===== src/rtl/swin_conditioner.sv =====
// rtl/swin_conditioner.sv - slide-switch synchroniser, per-bit debouncer and edge/sticky-change reporter
// Optional sticky change flag and mask are built only when SWIN_STICKY_EN is defined.
module swin_conditioner #(
    parameter int WIDTH     = 4,
    parameter int DB_CYCLES = 50000,
    parameter int CNT_W     = 16
) (
    input  logic             clk,
    input  logic             reset,
    input  logic [WIDTH-1:0] sw_raw,
    output logic [WIDTH-1:0] sw_clean,
    output logic [WIDTH-1:0] rise,
    output logic [WIDTH-1:0] fall,
    output logic             changed,
    output logic [WIDTH-1:0] change_mask,
    input  logic             ack
);

    localparam logic [CNT_W-1:0] CNT_MAX = CNT_W'(DB_CYCLES - 1);

    logic [WIDTH-1:0] sync1_q, sync2_q;
    logic [WIDTH-1:0] sync1_d, sync2_d;
    logic [WIDTH-1:0] clean_q, clean_d;
    logic [WIDTH-1:0] rise_q, rise_d;
    logic [WIDTH-1:0] fall_q, fall_d;
    logic [CNT_W-1:0] cnt_q [WIDTH];
    logic [CNT_W-1:0] cnt_d [WIDTH];

    always_comb begin
        sync1_d = sw_raw;
        sync2_d = sync1_q;
        clean_d = clean_q;
        rise_d  = '0;
        fall_d  = '0;
        for (int i = 0; i < WIDTH; i++) begin
            cnt_d[i] = cnt_q[i];
            if (sync2_q[i] == clean_q[i]) begin
                cnt_d[i] = '0;
            end else if (cnt_q[i] == CNT_MAX) begin
                // The DB_CYCLES-th consecutive disagreeing sample commits the new level.
                clean_d[i] = sync2_q[i];
                rise_d[i]  = sync2_q[i];
                fall_d[i]  = ~sync2_q[i];
                cnt_d[i]   = '0;
            end else begin
                cnt_d[i] = cnt_q[i] + 1'b1;
            end
        end
    end

    always_ff @(posedge clk or posedge reset) begin
        if (reset) begin
            sync1_q <= '0;
            sync2_q <= '0;
            clean_q <= '0;
            rise_q  <= '0;
            fall_q  <= '0;
            for (int i = 0; i < WIDTH; i++) begin
                cnt_q[i] <= '0;
            end
        end else begin
            sync1_q <= sync1_d;
            sync2_q <= sync2_d;
            clean_q <= clean_d;
            rise_q  <= rise_d;
            fall_q  <= fall_d;
            for (int i = 0; i < WIDTH; i++) begin
                cnt_q[i] <= cnt_d[i];
            end
        end
    end

    assign sw_clean = clean_q;
    assign rise     = rise_q;
    assign fall     = fall_q;

`ifdef SWIN_STICKY_EN
    logic [WIDTH-1:0] mask_q, mask_d;
    logic             changed_q, changed_d;

    // A pulse landing in the same cycle as ack survives the clear.
    always_comb begin
        mask_d    = (ack ? '0 : mask_q) | rise_q | fall_q;
        changed_d = |mask_d;
    end

    always_ff @(posedge clk or posedge reset) begin
        if (reset) begin
            mask_q    <= '0;
            changed_q <= 1'b0;
        end else begin
            mask_q    <= mask_d;
            changed_q <= changed_d;
        end
    end

    assign change_mask = mask_q;
    assign changed     = changed_q;
`else
    logic unused_ack;
    assign unused_ack  = ack;
    assign change_mask = '0;
    assign changed     = 1'b0;
`endif

endmodule


===== config.mk =====
export PLATFORM = ihp-sg13g2
export DESIGN_NAME = swin_conditioner
export DESIGN_NICKNAME = d
export VERILOG_FILES = /design/src/rtl/swin_conditioner.sv
export SDC_FILE = /design/constraint.sdc
export NUM_CORES = 1
export LEC_CHECK = 0
export ABC_AREA = 1
export BUFFER_PORTS_ARGS = -buffer_cell sg13g2_buf_2
export CAP_MARGIN = 25
export CORE_AREA = 35 35 152 155
export DETAILED_ROUTE_END_ITERATION = 8
export DIE_AREA = 0 0 187 190
export PLACE_DENSITY = 0.7
export SLEW_MARGIN = 40
export SYNTH_ARGS = -nofsm -noshare
export SYNTH_HDL_FRONTEND = slang
export SYNTH_SLANG_ARGS = --single-unit

===== constraint.sdc =====
create_clock -name clk -period 5.5 [get_ports clk]
set_clock_uncertainty 0.2 [all_clocks]
set_input_delay 0.825 -clock clk [delete_from_list [all_inputs] [get_ports clk]]
set_output_delay 0.825 -clock clk [all_outputs]
set_load 0.005 [all_outputs]

===== ihp-sg13g2_excerpts/config.mk =====
# Some lines of ihp-sg13g2/config.mk
# The design's config.mk overrides what is set with ?=.
export DONT_USE_CELLS += \
sg13g2_lgcp_1 \
sg13g2_sighold \
sg13g2_slgcp_1 \
sg13g2_dfrbp_2
export IO_PLACER_V ?= Metal2
export IO_PLACER_H ?= Metal3
export CORE_MARGIN ?= 17.5
export PLACE_DENSITY ?= 0.65
export MIN_ROUTING_LAYER    ?= Metal2
export MAX_ROUTING_LAYER    ?= Metal5

===== ihp-sg13g2_excerpts/tech.lef =====
# Some lines of ihp-sg13g2/lef/sg13g2_tech.lef
LAYER Metal2
  TYPE ROUTING ;
  DIRECTION VERTICAL ;
  PITCH 0.48 ;
  WIDTH 0.20 ;
END Metal2
LAYER Metal3
  TYPE ROUTING ;
  DIRECTION HORIZONTAL ;
  PITCH 0.42 ;
  WIDTH 0.20 ;
END Metal3
LAYER Metal4
  TYPE ROUTING ;
  DIRECTION VERTICAL ;
  PITCH 0.48 ;
  WIDTH 0.20 ;
END Metal4
LAYER Metal5
  TYPE ROUTING ;
  DIRECTION HORIZONTAL ;
  PITCH 0.42 ;
  WIDTH 0.20 ;
END Metal5
# Some lines of ihp-sg13g2/lef/sg13g2_stdcell.lef
SITE CoreSite
  CLASS CORE ;
  SIZE 0.48 BY 3.78 ;
END CoreSite

===== ihp-sg13g2_excerpts/setRC.tcl =====
# Some lines of ihp-sg13g2/setRC.tcl
# Resistance in kohm and capacitance in pF, per um of wire. Final timing uses extracted values instead.
set_layer_rc -layer Metal2 -resistance 2.53519E-03 -capacitance 1.69121E-04
set_layer_rc -layer Metal3 -resistance 1.54329E-03 -capacitance 1.82832E-04
set_layer_rc -layer Metal4 -resistance 6.31424E-04 -capacitance 1.66454E-04
set_layer_rc -layer Metal5 -resistance 6.84051E-04 -capacitance 8.57431E-05
set_wire_rc -signal -resistance 2.07259E-03 -capacitance 1.73072E-04
set_wire_rc -clock -resistance 2.48603E-03 -capacitance 1.44812E-04

===== ihp-sg13g2_excerpts/cells.lib =====
/* Excerpt of the cell library that the flow read, with its values unchanged. Cells: for some kinds
   of gate, the type with the most instances after synthesis (run 1). It also covers part of the
   worst setup path after synthesis (run 1). Some of that path's arcs have their delay table, with
   only the index points near the path's slews and loads. Further tables are examples, with their
   first few index points only. Other cells, attributes and tables are omitted. */
/* ihp-sg13g2/lib/sg13g2_stdcell_typ_1p20V_25C.lib */
library (sg13g2_stdcell_typ_1p20V_25C) {
  delay_model : table_lookup;
  capacitive_load_unit (1,pf);
  leakage_power_unit : "1pW";
  time_unit : "1ns";
  voltage_unit : "1V";
  nom_temperature : 25;
  nom_voltage : 1.2;
  operating_conditions (sg13g2_stdcell_typ_1p20V_25C) {
    process : 1;
    temperature : 25;
    voltage : 1.2;
  }
  power_lut_template (POWER_7x7ds1) {
    variable_1 : input_transition_time;
    variable_2 : total_output_net_capacitance;
  }
  lu_table_template (TIMING_DELAY_7x7ds1) {
    variable_1 : input_net_transition;
    variable_2 : total_output_net_capacitance;
  }
  power_lut_template (passive_POWER_7x1ds1) {
    variable_1 : input_transition_time;
  }
  cell (sg13g2_buf_1) {
    area : 7.2576;
    cell_leakage_power : 110.317;
    pin (X) {
      direction : "output";
      function : "A";
    }
    pin (A) {
      direction : "input";
      capacitance : 0.00226339;
    }
  }
  cell (sg13g2_dfrbpq_1) {
    area : 48.9888;
    cell_leakage_power : 510.516;
    pin (Q) {
      direction : "output";
      function : "IQ";
      timing () {
        related_pin : "CLK";
        timing_sense : non_unate;
        timing_type : rising_edge;
        cell_rise (TIMING_DELAY_7x7ds1) {
          index_1 ("0.0186, 0.0966, 0.174");
          index_2 ("0.001, 0.0234");
          values ( \
            "0.156312, 0.221556", \
            "0.193883, 0.259702", \
            "0.219552, 0.28525" \
          );
        }
      }
    }
    pin (CLK) {
      direction : "input";
      capacitance : 0.00276968;
      internal_power () {
        rise_power (passive_POWER_7x1ds1) {
          index_1 ("0.0186, 0.0966, 0.174");
          values ( \
            "0.0110468, 0.0106605, 0.0106869" \
          );
        }
      }
    }
    pin (D) {
      direction : "input";
      capacitance : 0.00141962;
    }
    pin (RESET_B) {
      direction : "input";
      capacitance : 0.00508666;
    }
    ff (IQ,IQN) {
      clear : "RESET_B'";
      clocked_on : "CLK";
      next_state : "D";
    }
  }
  cell (sg13g2_inv_1) {
    area : 5.4432;
    cell_leakage_power : 63.0032;
    pin (Y) {
      direction : "output";
      function : "!(A)";
    }
    pin (A) {
      direction : "input";
      capacitance : 0.00286745;
    }
  }
  cell (sg13g2_nand2_1) {
    area : 7.2576;
    cell_leakage_power : 81.2456;
    pin (Y) {
      direction : "output";
      function : "!(A*B)";
    }
    pin (A) {
      direction : "input";
      capacitance : 0.00288593;
    }
    pin (B) {
      direction : "input";
      capacitance : 0.00297812;
    }
  }
  cell (sg13g2_nand2b_2) {
    area : 14.5152;
    pin (Y) {
      direction : "output";
      function : "!(!A_N*B)";
      timing () {
        related_pin : "B";
        timing_sense : negative_unate;
        timing_type : combinational;
        cell_rise (TIMING_DELAY_7x7ds1) {
          index_1 ("0.0186, 0.0966");
          index_2 ("0.001, 0.0468");
          values ( \
            "0.0202435, 0.0865096", \
            "0.0386663, 0.129232" \
          );
        }
      }
    }
    pin (A_N) {
      direction : "input";
      capacitance : 0.00219968;
    }
    pin (B) {
      direction : "input";
      capacitance : 0.00561566;
    }
  }
  cell (sg13g2_nand3_1) {
    area : 9.072;
    pin (Y) {
      direction : "output";
      function : "!(A*B*C)";
      timing () {
        related_pin : "A";
        timing_sense : negative_unate;
        timing_type : combinational;
        cell_fall (TIMING_DELAY_7x7ds1) {
          index_1 ("0.0966, 0.174");
          index_2 ("0.001, 0.0234");
          values ( \
            "0.0694206, 0.217081", \
            "0.0856332, 0.252329" \
          );
        }
      }
    }
    pin (A) {
      direction : "input";
      capacitance : 0.00287977;
    }
    pin (B) {
      direction : "input";
      capacitance : 0.00300949;
    }
    pin (C) {
      direction : "input";
      capacitance : 0.00297917;
    }
  }
  cell (sg13g2_nand4_1) {
    area : 10.8864;
    pin (Y) {
      direction : "output";
      function : "!(A*B*C*D)";
      timing () {
        related_pin : "A";
        timing_sense : negative_unate;
        timing_type : combinational;
        cell_fall (TIMING_DELAY_7x7ds1) {
          index_1 ("0.0966, 0.174");
          index_2 ("0.001, 0.0234, 0.039");
          values ( \
            "0.0832838, 0.269501, 0.392465", \
            "0.101703, 0.302745, 0.426483" \
          );
        }
      }
    }
    pin (A) {
      direction : "input";
      capacitance : 0.00287103;
    }
    pin (B) {
      direction : "input";
      capacitance : 0.00301034;
    }
    pin (C) {
      direction : "input";
      capacitance : 0.00302907;
    }
    pin (D) {
      direction : "input";
      capacitance : 0.00299934;
    }
  }
  cell (sg13g2_nor2_1) {
    area : 7.2576;
    cell_leakage_power : 82.9235;
    pin (Y) {
      direction : "output";
      function : "!(A+B)";
      internal_power () {
        related_pin : "B";
        rise_power (POWER_7x7ds1) {
          index_1 ("0.0186, 0.0966");
          index_2 ("0.001, 0.0234");
          values ( \
            "0.00214703, 0.00254861", \
            "0.00206685, 0.00230515" \
          );
        }
      }
    }
    pin (A) {
      direction : "input";
      capacitance : 0.00304068;
    }
    pin (B) {
      direction : "input";
      capacitance : 0.00291906;
    }
  }
  cell (sg13g2_nor2b_2) {
    area : 12.7008;
    pin (Y) {
      direction : "output";
      function : "!(A+!B_N)";
      timing () {
        related_pin : "B_N";
        timing_sense : positive_unate;
        timing_type : combinational;
        cell_rise (TIMING_DELAY_7x7ds1) {
          index_1 ("0.0186, 0.0966");
          index_2 ("0.001, 0.0468");
          values ( \
            "0.0785573, 0.213982", \
            "0.116584, 0.252127" \
          );
        }
      }
    }
    pin (A) {
      direction : "input";
      capacitance : 0.00567165;
    }
    pin (B_N) {
      direction : "input";
      capacitance : 0.00268047;
    }
  }
}

* Yosys cells after proc, flatten, opt, wreduce, memory -nomap -nowiden
Index checks and enable logic that the tools add are counted.
** Storage, ports and cells
- Bits of input ports :: 7
- Bits in registers :: 84
- Bits in writable memories :: 0
- Output and inout port bits :: 17
- Bits in latches :: 0
- Bits in read-only memories :: 0
- Word-level logic and storage cells :: 60
- Memories :: 0
** Cells by class
- Add/subtract/negate cells :: 4
- Bitwise logic cells :: 8
- Equality and inequality tests :: 8
- Reduce and logical (&&, ||, !) cells :: 4
- Shift-type cells :: 0
- Magnitude comparators :: 0
- Multiply operators :: 0
- Mux-type cells :: 24
- Divide/modulo/power cells :: 0
** Operators with widths (count)
- two-way mux 16 bit :: 8
- adder 16 x 1 -> 16 bit (second input constant) :: 4
- equality test 16 bit (second input constant) :: 4
- two-way mux 1 bit :: 16
- inverter 1 bit :: 8
- AND reduction 2 bit :: 4
- equality test 1 bit :: 4

* Logic depth before layout (Yosys ltp)
Gate-level depths: netlist (run 1).
- Depth after elaboration :: 3
- Gate-level depth with buffers :: 9
- Depth with buffers taken out :: 9

* Worst setup path before layout (run 1)
No wires, ideal clock.
- Kind :: reg2reg
- From :: register cnt_q[16] (netlist bit)
- To :: register cnt_q[31] (netlist bit)
- Arrival time :: 1156 ps
- Path slack :: 4025 ps
- Setup time :: 119 ps
- Path buffers :: 0
- Period minus slack after synthesis :: 1475 ps
- Data required time :: 5181 ps
- Cell stages (with the launch flop) :: 10
- Cell sequence :: dfrbpq_1 > nand2_2 > nor3_2 > nand4_1 > nor3_2 > nand3_1 > nor3_2 > nand2_2 > nand2b_2 > nor2b_2
** RTL lines
- start: declaration :: line 26 : logic [CNT_W-1:0] cnt_q [WIDTH];
- start signal: indexed assignment :: line 68 : cnt_q[i] <= cnt_d[i];

* Use of the excerpt's cells after synthesis (run 1)
** Cells by type
- dfrbpq_1 :: count 84, total area 4115.1 um^2
- nor2_1 :: count 75, total area 544.3 um^2
- inv_1 :: count 59, total area 321.1 um^2
- nand2_1 :: count 25, total area 181.4 um^2
- nand3_1 :: count 11, total area 99.8 um^2
- buf_1 :: count 9, total area 65.3 um^2
- nand4_1 :: count 8, total area 87.1 um^2
- nand2b_2 :: count 4, total area 58.1 um^2
- nor2b_2 :: count 4, total area 50.8 um^2
- other types (13) :: count 112, total area 1154.0 um^2
- total :: count 391, total area 6677.0 um^2

* Worst setup path after synthesis (run 1), arc by arc
No wires, ideal clock.
** Launch
- Kind :: reg2reg
- Launch clock arrival :: 0.0000 ns
** Arc by arc
- dfrbpq_1 :: timing arc CLK -> Q, transitions rise -> rise, input transition 0.0000 ns, fanout 3, load 0.0117 pF, arc delay 0.1785 ns, arrival at the output 0.1785 ns
- nand2_2 :: timing arc A -> Y, transitions rise -> fall, input transition 0.0583 ns, fanout 3, load 0.0111 pF, arc delay 0.0628 ns, arrival at the output 0.2413 ns
- nor3_2 :: timing arc C -> Y, transitions fall -> rise, input transition 0.0514 ns, fanout 5, load 0.0150 pF, arc delay 0.1200 ns, arrival at the output 0.3612 ns
- nand4_1 :: timing arc A -> Y, transitions rise -> fall, input transition 0.1319 ns, fanout 3, load 0.0111 pF, arc delay 0.1784 ns, arrival at the output 0.5396 ns
- nor3_2 :: timing arc C -> Y, transitions fall -> rise, input transition 0.1674 ns, fanout 4, load 0.0118 pF, arc delay 0.1364 ns, arrival at the output 0.6760 ns
- nand3_1 :: timing arc A -> Y, transitions rise -> fall, input transition 0.1289 ns, fanout 3, load 0.0111 pF, arc delay 0.1461 ns, arrival at the output 0.8221 ns
- nor3_2 :: timing arc C -> Y, transitions fall -> rise, input transition 0.1279 ns, fanout 4, load 0.0151 pF, arc delay 0.1432 ns, arrival at the output 0.9653 ns
- nand2_2 :: timing arc A -> Y, transitions rise -> fall, input transition 0.1426 ns, fanout 2, load 0.0078 pF, arc delay 0.0757 ns, arrival at the output 1.0410 ns
- nand2b_2 :: timing arc B -> Y, transitions fall -> rise, input transition 0.0562 ns, fanout 1, load 0.0027 pF, arc delay 0.0321 ns, arrival at the output 1.0731 ns
- nor2b_2 :: timing arc B_N -> Y, transitions rise -> rise, input transition 0.0248 ns, fanout 1, load 0.0014 pF, arc delay 0.0828 ns, arrival at the output 1.1559 ns
** At the end point
- Arrival time :: 1.1559 ns
- Data required time :: 5.1812 ns
- Path slack :: 4.0253 ns

==> qor.txt, run 1 <==
outcome - finished, violations left
failing checks - max-fanout violations
I/O Buffers - 17
CTS resizes - 0
Final Hold Fails - 0
simple-gate portion of the synthesized area - 30.5%
post-synthesis mux area share - 0%
YS warnings - 1
fillers - 764
H-tree levels - 4
vias - 2,544
Distinct cells, synth - 22
RSZ-0062 raised after global routing - false
final layout net count - 448
CP startpoint kind - primary input
critical-path maximum fanout - 8
leading area contributor after synthesis - dfrbpq_1
cts hold-fix bufs - 3
Clock Pin Slew Worst Setup and Hold Paths - 0.03 ns
fmax - 528 MHz
CP startpoint - reset
Clock Sinks - 84
final slew viol count - 0
CP endpoint - cnt_q[60]$_DFF_PP0_
Reg2Reg Setup Slack - 3.77 ns
DP Wirelength - 6.90 mm
core footprint - 0.0137 mm^2
Die Wd - 187 um
largest family of logic cells by synthesized area - simple AND/OR/NAND/NOR gates
first-pass GRT wire length - 15.5 mm
hold slack - 0.0157 ns
number of detailed-route iterations in the first pass - 4
Critical Path Sink Type - async pin
Layout area overhead - 11.1%
Synth Cell Area - 0.00668 mm^2
vias in the first global route - 2,664
critical path required time - 5.47 ns
Seq/Total Area, Yosys - 61.6%
die area - 0.0355 mm^2
Critical R2R Launch - cnt_q[48]$_DFF_PP0_
Reg2Reg Depth - 9
Setup Buffers After CTS - 0
top cell type's share of synthesized area - 61.6%
share of cells above drive strength 1 - 13.7%
worst-margin pin slew - 0.254 ns
Max transition margin - 89.9%
top_reg_cell synth - dfrbpq_1
Total GRT Usage - 3.77%
CTS root buffer - buf_4
compound-cell area share of the yosys netlist - 1.09%
initial antenna violation count - 0
GPL Wtd Cong - 0.500
wl on Metal2 - 5.28 mm
total power - 1.24 mW
Std-Cell Rows - 31
drt total wl - 9.20 mm
Metal3 wire len - 3.84 mm
max_cap viols - 0
max-fanout violation count - 1
total CTS buffers - 17
kind of critical path - primary input to async pin
Starting Density - 48.9%
xor and xnor area share after synthesis - 0.870%
Longest Clk Path Bufs - 2
largest net degree at the start of global routing - 17
Top Layer Used - Metal4
Initial DRC Count - 56
final setup violation count - 0
peak supply drop - 2.00 mV
Area contributors post-synth - dfrbpq_1, nor3_1, nor2_1, inv_1, nor3_2
Static Leak - 421 nW
Setup TNS - 0 ns
crit share post-route - 34.4%
num tapcells - 0
die height - 190 um
insertion delay to the later sink of the worst-skew pair - 0.34 ns
TritonCTS clock tree - done
worst min path class - register to register
worst slack, placed - 3.22 ns
Routed WL per cell - 20.4 um
Min Clock Period, post-route - 1.89 ns
Mapped Cells - 391
RR Endpoint - cnt_q[63]$_DFF_PP0_
final worst slack - 3.61 ns
Routed Metal4 length - 77 um
via/cell ratio - 5.64
Antenna diodes - 0
syn avg cell area - 17.1 um^2
I/O Pins - 24
P per Cell Area - 167 mW/mm^2
DRC - 0
ANT nets after route - 0
CP arrival - 1.87 ns
grt total ovfl - 0
flop and latch count out of synthesis - 84
-- per-stage QoR --
step / area (um^2) / cells / util (%)
floorplan: 6710 / 395 / -
global placement: 6910 / 419 / 50.6
detailed placement: 6910 / 419 / 50.6
CTS: 7420 / 451 / 54.3
global route: 7420 / 451 / 54.3
finish: 7420 / 451 / 54.3
-- report_power, final --
group          switching (mW)  total (mW)  internal [mW]
clock network           0.155       0.381          0.226
logic                  0.0174      0.0246        0.00713
registers             0.00339       0.836          0.833
-- area by class of cell --
class | count | area, um^2 | share of cell area (%)
Multi-Input combinational cell | 238 | 2170 | 29.2
Sequential cell | 84 | 4120 | 55.5
Timing Repair Buffer | 36 | 319 | 4.31
Clock buffer | 17 | 392 | 5.28
Inverter | 59 | 321 | 4.33
Clock inverter | 12 | 65.3 | 0.881
Tie cell | 5 | 36.3 | 0.489
-- state kept, by name, summed over array words and instances (netlist names) --
| name | count |
|---|---|
| sync1_q | 4 |
| sync2_q | 4 |
| fall | 4 |
| rise | 4 |
| cnt_q | 64 |
| sw_clean | 4 |
-- routing by layer --
layer / vias to the layer above / track usage [%]
Metal5: - / 0
Metal4: 0 / 0
Metal2: 1102 / 9.50
Metal1: 1422 / -
Metal3: 20 / 5.91
-- cell usage in the layout (no fill, tap or decap), types with 4 or more instances in the layout --
cell      instances
nor3_2           12
o21ai_1           5
nand2b_2          4
nand3_1          11
nand2_2           8
nand4_1           8
nor2_1           75
and2_1            5
buf_2            17
nor3_1           62
inv_1            71
tielo             5
nor2b_2           4
nor2b_1           5
dfrbpq_1         84
nand2_1          25
buf_8            16
buf_1            16
xnor2_1           4
-- kinds of logic (layout without fill, tap and decap cells) --
logic type / Yosys count / in the layout
buffers and inverters: 68 / 124
AOI/OAI and AO/OA: 8 / 8
DFF: 84 / 84
and+or+nand+nor: 226 / 226
other: 1 / 5
xor gates and xnor gates: 4 / 4
-- cell usage after synthesis (5+ instances only) --
library cell and n:
nor2b_1 5, o21ai_1 5, nor2_1 75, nand4_1 8, nand2_2 8, dfrbpq_1 84
buf_1 9, and2_1 5, nand3_1 11, nor3_2 12, nor3_1 62, inv_1 59
nand2_1 25
-- worst max-delay path, stage by stage --
cell	delay, ns
buf_2	0.06
inv_1	0.13
buf_1	0.20
buf_1	0.20
buf_1	0.23
buf_1	0.22
-- worst min-delay path by stage --
stage | cells after the start | to | start
2_1_floorplan | 0 | sync2_q[0]$_DFF_PP0_ | sync1_q[0]$_DFF_PP0_
3_3_place_gp | 0 | sync2_q[3]$_DFF_PP0_ | sync1_q[3]$_DFF_PP0_
3_5_place_dp | 0 | sync2_q[3]$_DFF_PP0_ | sync1_q[3]$_DFF_PP0_
4_1_cts | 0 | sync2_q[2]$_DFF_PP0_ | sync1_q[2]$_DFF_PP0_
5_1_grt | 0 | sync2_q[2]$_DFF_PP0_ | sync1_q[2]$_DFF_PP0_
6_report | 0 | sync2_q[2]$_DFF_PP0_ | sync1_q[2]$_DFF_PP0_
Note: power is estimated with default switching activity, not from simulation.
==> inputs of run 2 (changes only) <==
Clock period 5.5 ns to 1.91 ns, I/O delays scaled along.
==> qor.txt, run 2 (synthesis results as in run 1) <==
Longest Clk Path Bufs - 2 (unchanged)
Routed WL per cell - 19.6 um (-4.0%)
critical-path maximum fanout - 5 (-3)
Die Wd - 187 um (unchanged)
min-delay src - sync1_q[3]$_DFF_PP0_
Biggest register - cnt_q
CTS resizes - 0 (unchanged)
Reg2Reg Depth - 9 (unchanged)
drt total wl - 9.03 mm (-1.9%)
grt total ovfl - 0 (unchanged)
Antenna diodes - 0 (unchanged)
insertion delay to the later sink of the worst-skew pair - 0.33 ns (about the same)
P per Cell Area - 475 mW/mm^2 (+180%)
Clock Power Share - 30.5% (-0.2 points)
total CTS buffers - 17 (unchanged)
num tapcells - 0 (unchanged)
Layout area overhead - 12.6%
I/O Buffers - 17 (unchanged)
Pint - 3.07 mW (+190%)
Reg2Reg Setup Slack - 0.22 ns (-3.55 ns)
worst min path class - register to register
final worst slack - 0.224 ns (-3.38 ns)
NetSw - 500 uW (+190%)
failing checks - negative hold slack, max-fanout violations
RR Endpoint - cnt_q[31]$_DFF_PP0_
Critical R2R Launch - cnt_q[16]$_DFF_PP0_
Min-Delay Endpoint - sync2_q[3]$_DFF_PP0_
Initial DRC Count - 78 (+39%)
Static Leak - 421 nW (about the same)
hold path cells - 0 (unchanged)
core footprint - 0.0137 mm^2 (unchanged)
worst-margin pin slew - 0.242 ns (-0.0124 ns)
first-pass GRT wire length - 15.1 mm (-2.5%)
DP Wirelength - 6.81 mm (-1.3%)
via/cell ratio - 5.65 (about the same)
Setup TNS - 0 ns (unchanged)
CP startpoint kind - register
Reg power frac - 67.4% (about the same)
Metal3 wire len - 3.75 mm (-2.4%)
worst slack, placed - 0.251 ns (-2.97 ns)
fmax - 593 MHz
Clock Sinks - 84 (unchanged)
max reg flops - 64 (unchanged)
Max transition margin - 90.4% (+0.50 points)
ANT nets after route - 0 (unchanged)
max-fanout violation count - 1 (unchanged)
Clock Pin Slew Worst Setup and Hold Paths - 0.03 ns (about the same)
cts hold-fix bufs - 6 (+3)
H-tree levels - 4 (unchanged)
Setup Buffers After CTS - 0 (unchanged)
crit share post-route - 88.3%
GPL Wtd Cong - 0.503 (+0.72%)
Total GRT Usage - 3.68% (-0.088 points)
max_cap viols - 0 (unchanged)
critical path required time - 1.92 ns (-3.55 ns)
fillers - 731 (-4.3%)
share of cells above drive strength 1 - 13.7% (-0.081 points)
DRC - 0 (unchanged)
Routed Metal4 length - 168 um (+120%)
Switching Share - 14.0% (-0.12 points)
Std-Cell Rows - 31 (unchanged)
peak supply drop - 5.60 mV (+180%)
wl on Metal2 - 5.11 mm (-3.3%)
die height - 190 um (unchanged)
Non-Filler Instances - 461 (+2.2%)
TritonCTS clock tree - done
commonest non-fill, non-tap cell in the layout - dfrbpq_1
initial antenna violation count - 0 (unchanged)
die area - 0.0355 mm^2 (unchanged)
most frequent cells in the layout - dfrbpq_1, nor2_1, inv_1, nor3_1, nand2_1
Post-Place Cells - 426 (+1.7%)
final slew viol count - 0 (unchanged)
outcome - finished, violations left
combinational power share - 2.1% (about the same)
vias in the first global route - 2,574 (-3.4%)
Critical Path Sink Type - register
CP arrival - 1.70 ns (-0.17 ns)
Starting Density - 48.9% (unchanged)
CTS root buffer - buf_4
Final Hold Fails - 2 (+2)
vias - 2,603 (+2.3%)
final setup violation count - 0 (unchanged)
Min Clock Period, post-route - 1.69 ns
final layout net count - 458 (+2.2%)
largest net degree at the start of global routing - 17 (unchanged)
I/O Pins - 24 (unchanged)
RSZ-0062 raised after global routing - false
number of detailed-route iterations in the first pass - 4 (unchanged)
hold slack - -0.00254 ns (-0.0183 ns)
kind of critical path - register to register
## run 2: cell count changes in the layout (fill, tap and decap cells not counted), sizes merged
cell         previous run  this run
buf                    50        57
dlygate4sd3             3         6
## run 2: metal layers
layer   up-vias  track usage [%]  share of wire [%]
Metal1     1442                -                  -
Metal2     1140             9.32                 57
Metal3       21             5.73                 42
Metal4        0           0.0122                1.9
Metal5        -                0                  0
## run 2: stage by stage
step | instance area, um^2 | utilization [%] | power [mW] | hold WS, ns
after floorplan | 6710 | - | 2.48 | -0.0164
after global placement | 6960 | 50.9 | 2.50 | -0.0160
after detailed placement | 6960 | 50.9 | 2.50 | -0.0158
after CTS | 7520 | 55.0 | 3.61 | 0.000345
after global routing | 7520 | 55.0 | 3.69 | 0.00407
final | 7520 | 55.0 | 3.57 | -0.00254
## run 2: power by group through the flow
stage          Sequential, mW  Combinational (mW)  Clock (mW)
2_1_floorplan            2.43              0.0471           0
3_3_place_gp             2.43              0.0667           0
3_5_place_dp             2.43              0.0686           0
4_1_cts                  2.41              0.0761        1.12
5_1_grt                  2.41              0.0853        1.19
6_report                 2.41              0.0757        1.09
## run 2: area by class of cell
cell class / count / area [um^2] / share of cell area (%)
Clock inverter: 12 / 65.3 / 0.869
Sequential cell: 84 / 4120 / 54.7
Tie cell: 5 / 36.3 / 0.483
Timing Repair Buffer: 46 / 419 / 5.57
Inverter: 59 / 323 / 4.30
Clock buffer: 17 / 392 / 5.21
Multi-Input combinational cell: 238 / 2170 / 28.8
## run 2: worst max-delay path, stage by stage (launching register included)
cell and delay, ns:
dfrbpq_1 0.21, nand2_2 0.07, nor3_2 0.15, nand4_1 0.22, nor3_2 0.16, nand3_1 0.17
nor3_2 0.17, nand2_2 0.09, nand2b_2 0.03, nor2b_2 0.09
## run 2: how the worst max path moves through the flow
stage / start / to / slack [ns]
6_report: cnt_q[16]$_DFF_PP0_ / cnt_q[31]$_DFF_PP0_ / 0.22
5_1_grt: cnt_q[16]$_DFF_PP0_ / cnt_q[31]$_DFF_PP0_ / 0.03
4_1_cts: cnt_q[16]$_DFF_PP0_ / cnt_q[31]$_DFF_PP0_ / 0.21
3_5_place_dp: cnt_q[16]$_DFF_PP0_ / cnt_q[31]$_DFF_PP0_ / 0.25
3_3_place_gp: cnt_q[16]$_DFF_PP0_ / cnt_q[31]$_DFF_PP0_ / 0.29
2_1_floorplan: cnt_q[16]$_DFF_PP0_ / cnt_q[31]$_DFF_PP0_ / 0.44
==> inputs of run 3 (changes only) <==
Clock period 1.91 ns to 1.8 ns, I/O delays scaled along.
==> qor.txt, run 3 (synthesis results as in run 1) <==
insertion delay to the later sink of the worst-skew pair - 0.34 ns (about the same)
DP Wirelength - 7.06 mm (+3.7%)
die area - 0.0355 mm^2 (unchanged)
max reg flops - 64 (unchanged)
hold slack - 0.00162 ns (+0.00417 ns)
CTS resizes - 0 (unchanged)
most frequent cells in the layout - dfrbpq_1, nor2_1, inv_1, nor3_1
final setup violation count - 0 (unchanged)
max-fanout violation count - 1 (unchanged)
final layout net count - 462 (+0.87%)
Min Clock Period, post-route - 1.67 ns (-0.0131 ns)
Setup TNS - 0 ns (unchanged)
Post-DP Area - 0.00698 mm^2 (+0.23%)
total power - 3.80 mW (+6.4%)
vias - 2,594 (-0.35%)
Starting Density - 48.9% (unchanged)
post-route cell area - 0.00756 mm^2 (+0.53%)
GPL Wtd Cong - 0.503 (-0.14%)
kind of critical path - register to register
H-tree levels - 4 (unchanged)
crit-path cells - nand2_2 > nor3_2 > nand4_1 > nor3_2 > nand3_1 > nor3_2 > nand2_2 > nand2b_2 > nor2b_2
most numerous cell on the critical path - nor3_2
I/O Pins - 24 (unchanged)
CP arrival - 1.69 ns (about the same)
worst min path class - register to register
core footprint - 0.0137 mm^2 (unchanged)
CP startpoint - cnt_q[48]$_DFF_PP0_
total CTS buffers - 17 (unchanged)
failing checks - max-fanout violations
drt total wl - 9.30 mm (+3.1%)
Static Leak - 416 nW (-1.1%)
max_cap viols - 0 (unchanged)
Initial DRC Count - 70 (-10%)
initial antenna violation count - 0 (unchanged)
commonest non-fill, non-tap cell in the layout - dfrbpq_1
vias in the first global route - 2,695 (+4.7%)
min-delay src - sync1_q[3]$_DFF_PP0_
fmax - 598 MHz (+0.78%)
Util after Layout - 55.3% (+0.29 points)
Die Wd - 187 um (unchanged)
Total GRT Usage - 3.83% (+0.15 points)
via/cell ratio - 5.58 (-1.2%)
P per Cell Area - 503 mW/mm^2 (+5.9%)
outcome - finished, violations left
ANT nets after route - 0 (unchanged)
critical path required time - 1.82 ns (-0.10 ns)
RSZ-0062 raised after global routing - false
CTS root buffer - buf_4
CP startpoint kind - register
Longest Clk Path Bufs - 2 (unchanged)
Routed WL per cell - 20.0 um (+2.2%)
largest net degree at the start of global routing - 17 (unchanged)
max incr delay on CP - 0.20 ns (-0.02 ns)
num tapcells - 0 (unchanged)
share of cells above drive strength 1 - 13.8% (+0.097 points)
Max transition margin - 90.3% (about the same)
Biggest register - cnt_q
die height - 190 um (unchanged)
critical-path maximum fanout - 4 (-1)
I/O Buffers - 17 (unchanged)
peak supply drop - 3.74 mV (-33%)
number of detailed-route iterations in the first pass - 4 (unchanged)
Critical Path Sink Type - register
Antenna diodes - 0 (unchanged)
DRC - 0 (unchanged)
Clock Pin Slew Worst Setup and Hold Paths - 0.04 ns (about the same)
Final Hold Fails - 0 (-2)
worst-margin pin slew - 0.244 ns (+0.00185 ns)
final slew viol count - 0 (unchanged)
grt total ovfl - 0 (unchanged)
first-pass GRT wire length - 15.8 mm (+4.4%)
crit share post-route - 92.9% (+4.7 points)
Clock Sinks - 84 (unchanged)
Critical R2R Launch - cnt_q[48]$_DFF_PP0_
Layout area overhead - 13.2%
Std-Cell Rows - 31 (unchanged)
TritonCTS clock tree - done
Critical-path top delay cell - dfrbpq_1
[run 3: changes by cell type in the layout (fill, tap and decap cells not counted)]
cell | previous run | this run
dlygate4sd3_1 | 6 | 7
buf_2 | 17 | 18
buf_1 | 23 | 25
[run 3: per-layer routing]
layer	vias to the layer above	wire [um]	GRT usage, %
Metal5	-	0	0
Metal4	0	62	0
Metal3	14	3780	5.90
Metal2	1124	5470	9.79
Metal1	1456	-	-
[run 3: worst max-delay path, delay by kind of cell (launching register included)]
kind	cells	cell delay [ns]
and+or+nand+nor	9	1.13
DFF	1	0.20
[run 3: stage by stage]
step	cells	setup WS (ns)
6_report	465	0.127
3_5_place_dp	428	0.118
4_1_cts	464	0.103
5_1_grt	465	0.00515
2_1_floorplan	395	0.325
3_3_place_gp	428	0.243
[run 3: path summary, 6_finish.rpt]
path | to | slack [ns] | cells after the start
worst max-delay path | cnt_q[63]$_DFF_PP0_ | 0.13 | 9
worst min register to register | sync2_q[3]$_DFF_PP0_ | 0.002 | 0
worst max register to register | cnt_q[63]$_DFF_PP0_ | 0.13 | 9
max in group asynchronous | cnt_q[36]$_DFF_PP0_ | 0.51 | 5
min in group asynchronous | sw_clean[3]$_DFFE_PP0P_ | 0.37 | 3
worst min-delay path | sync2_q[3]$_DFF_PP0_ | 0.002 | 0
[run 3: final cells by class]
class / instances / area (um^2)
Multi-Input combinational cell: 238 / 2170
Timing Repair Buffer: 50 / 459
Clock buffer: 17 / 392
Tie cell: 5 / 36.3
Sequential cell: 84 / 4120
Inverter: 59 / 323
Fill cell: 753 / 6110
Clock inverter: 12 / 65.3
[run 3: timing repair]
item / CTS / global route
hold endpoints to repair: 8 / 0
endpoints found under the setup margin: 0 / 1
setup buffers: 0 / 1
hold buffers: 7 / 0
[run 3: power breakdown]
part | total (mW) | switching [mW] | internal, mW
Sequential | 2.55 | 0.0102 | 2.54
Combinational | 0.0830 | 0.0549 | 0.0280
Clock | 1.17 | 0.476 | 0.690
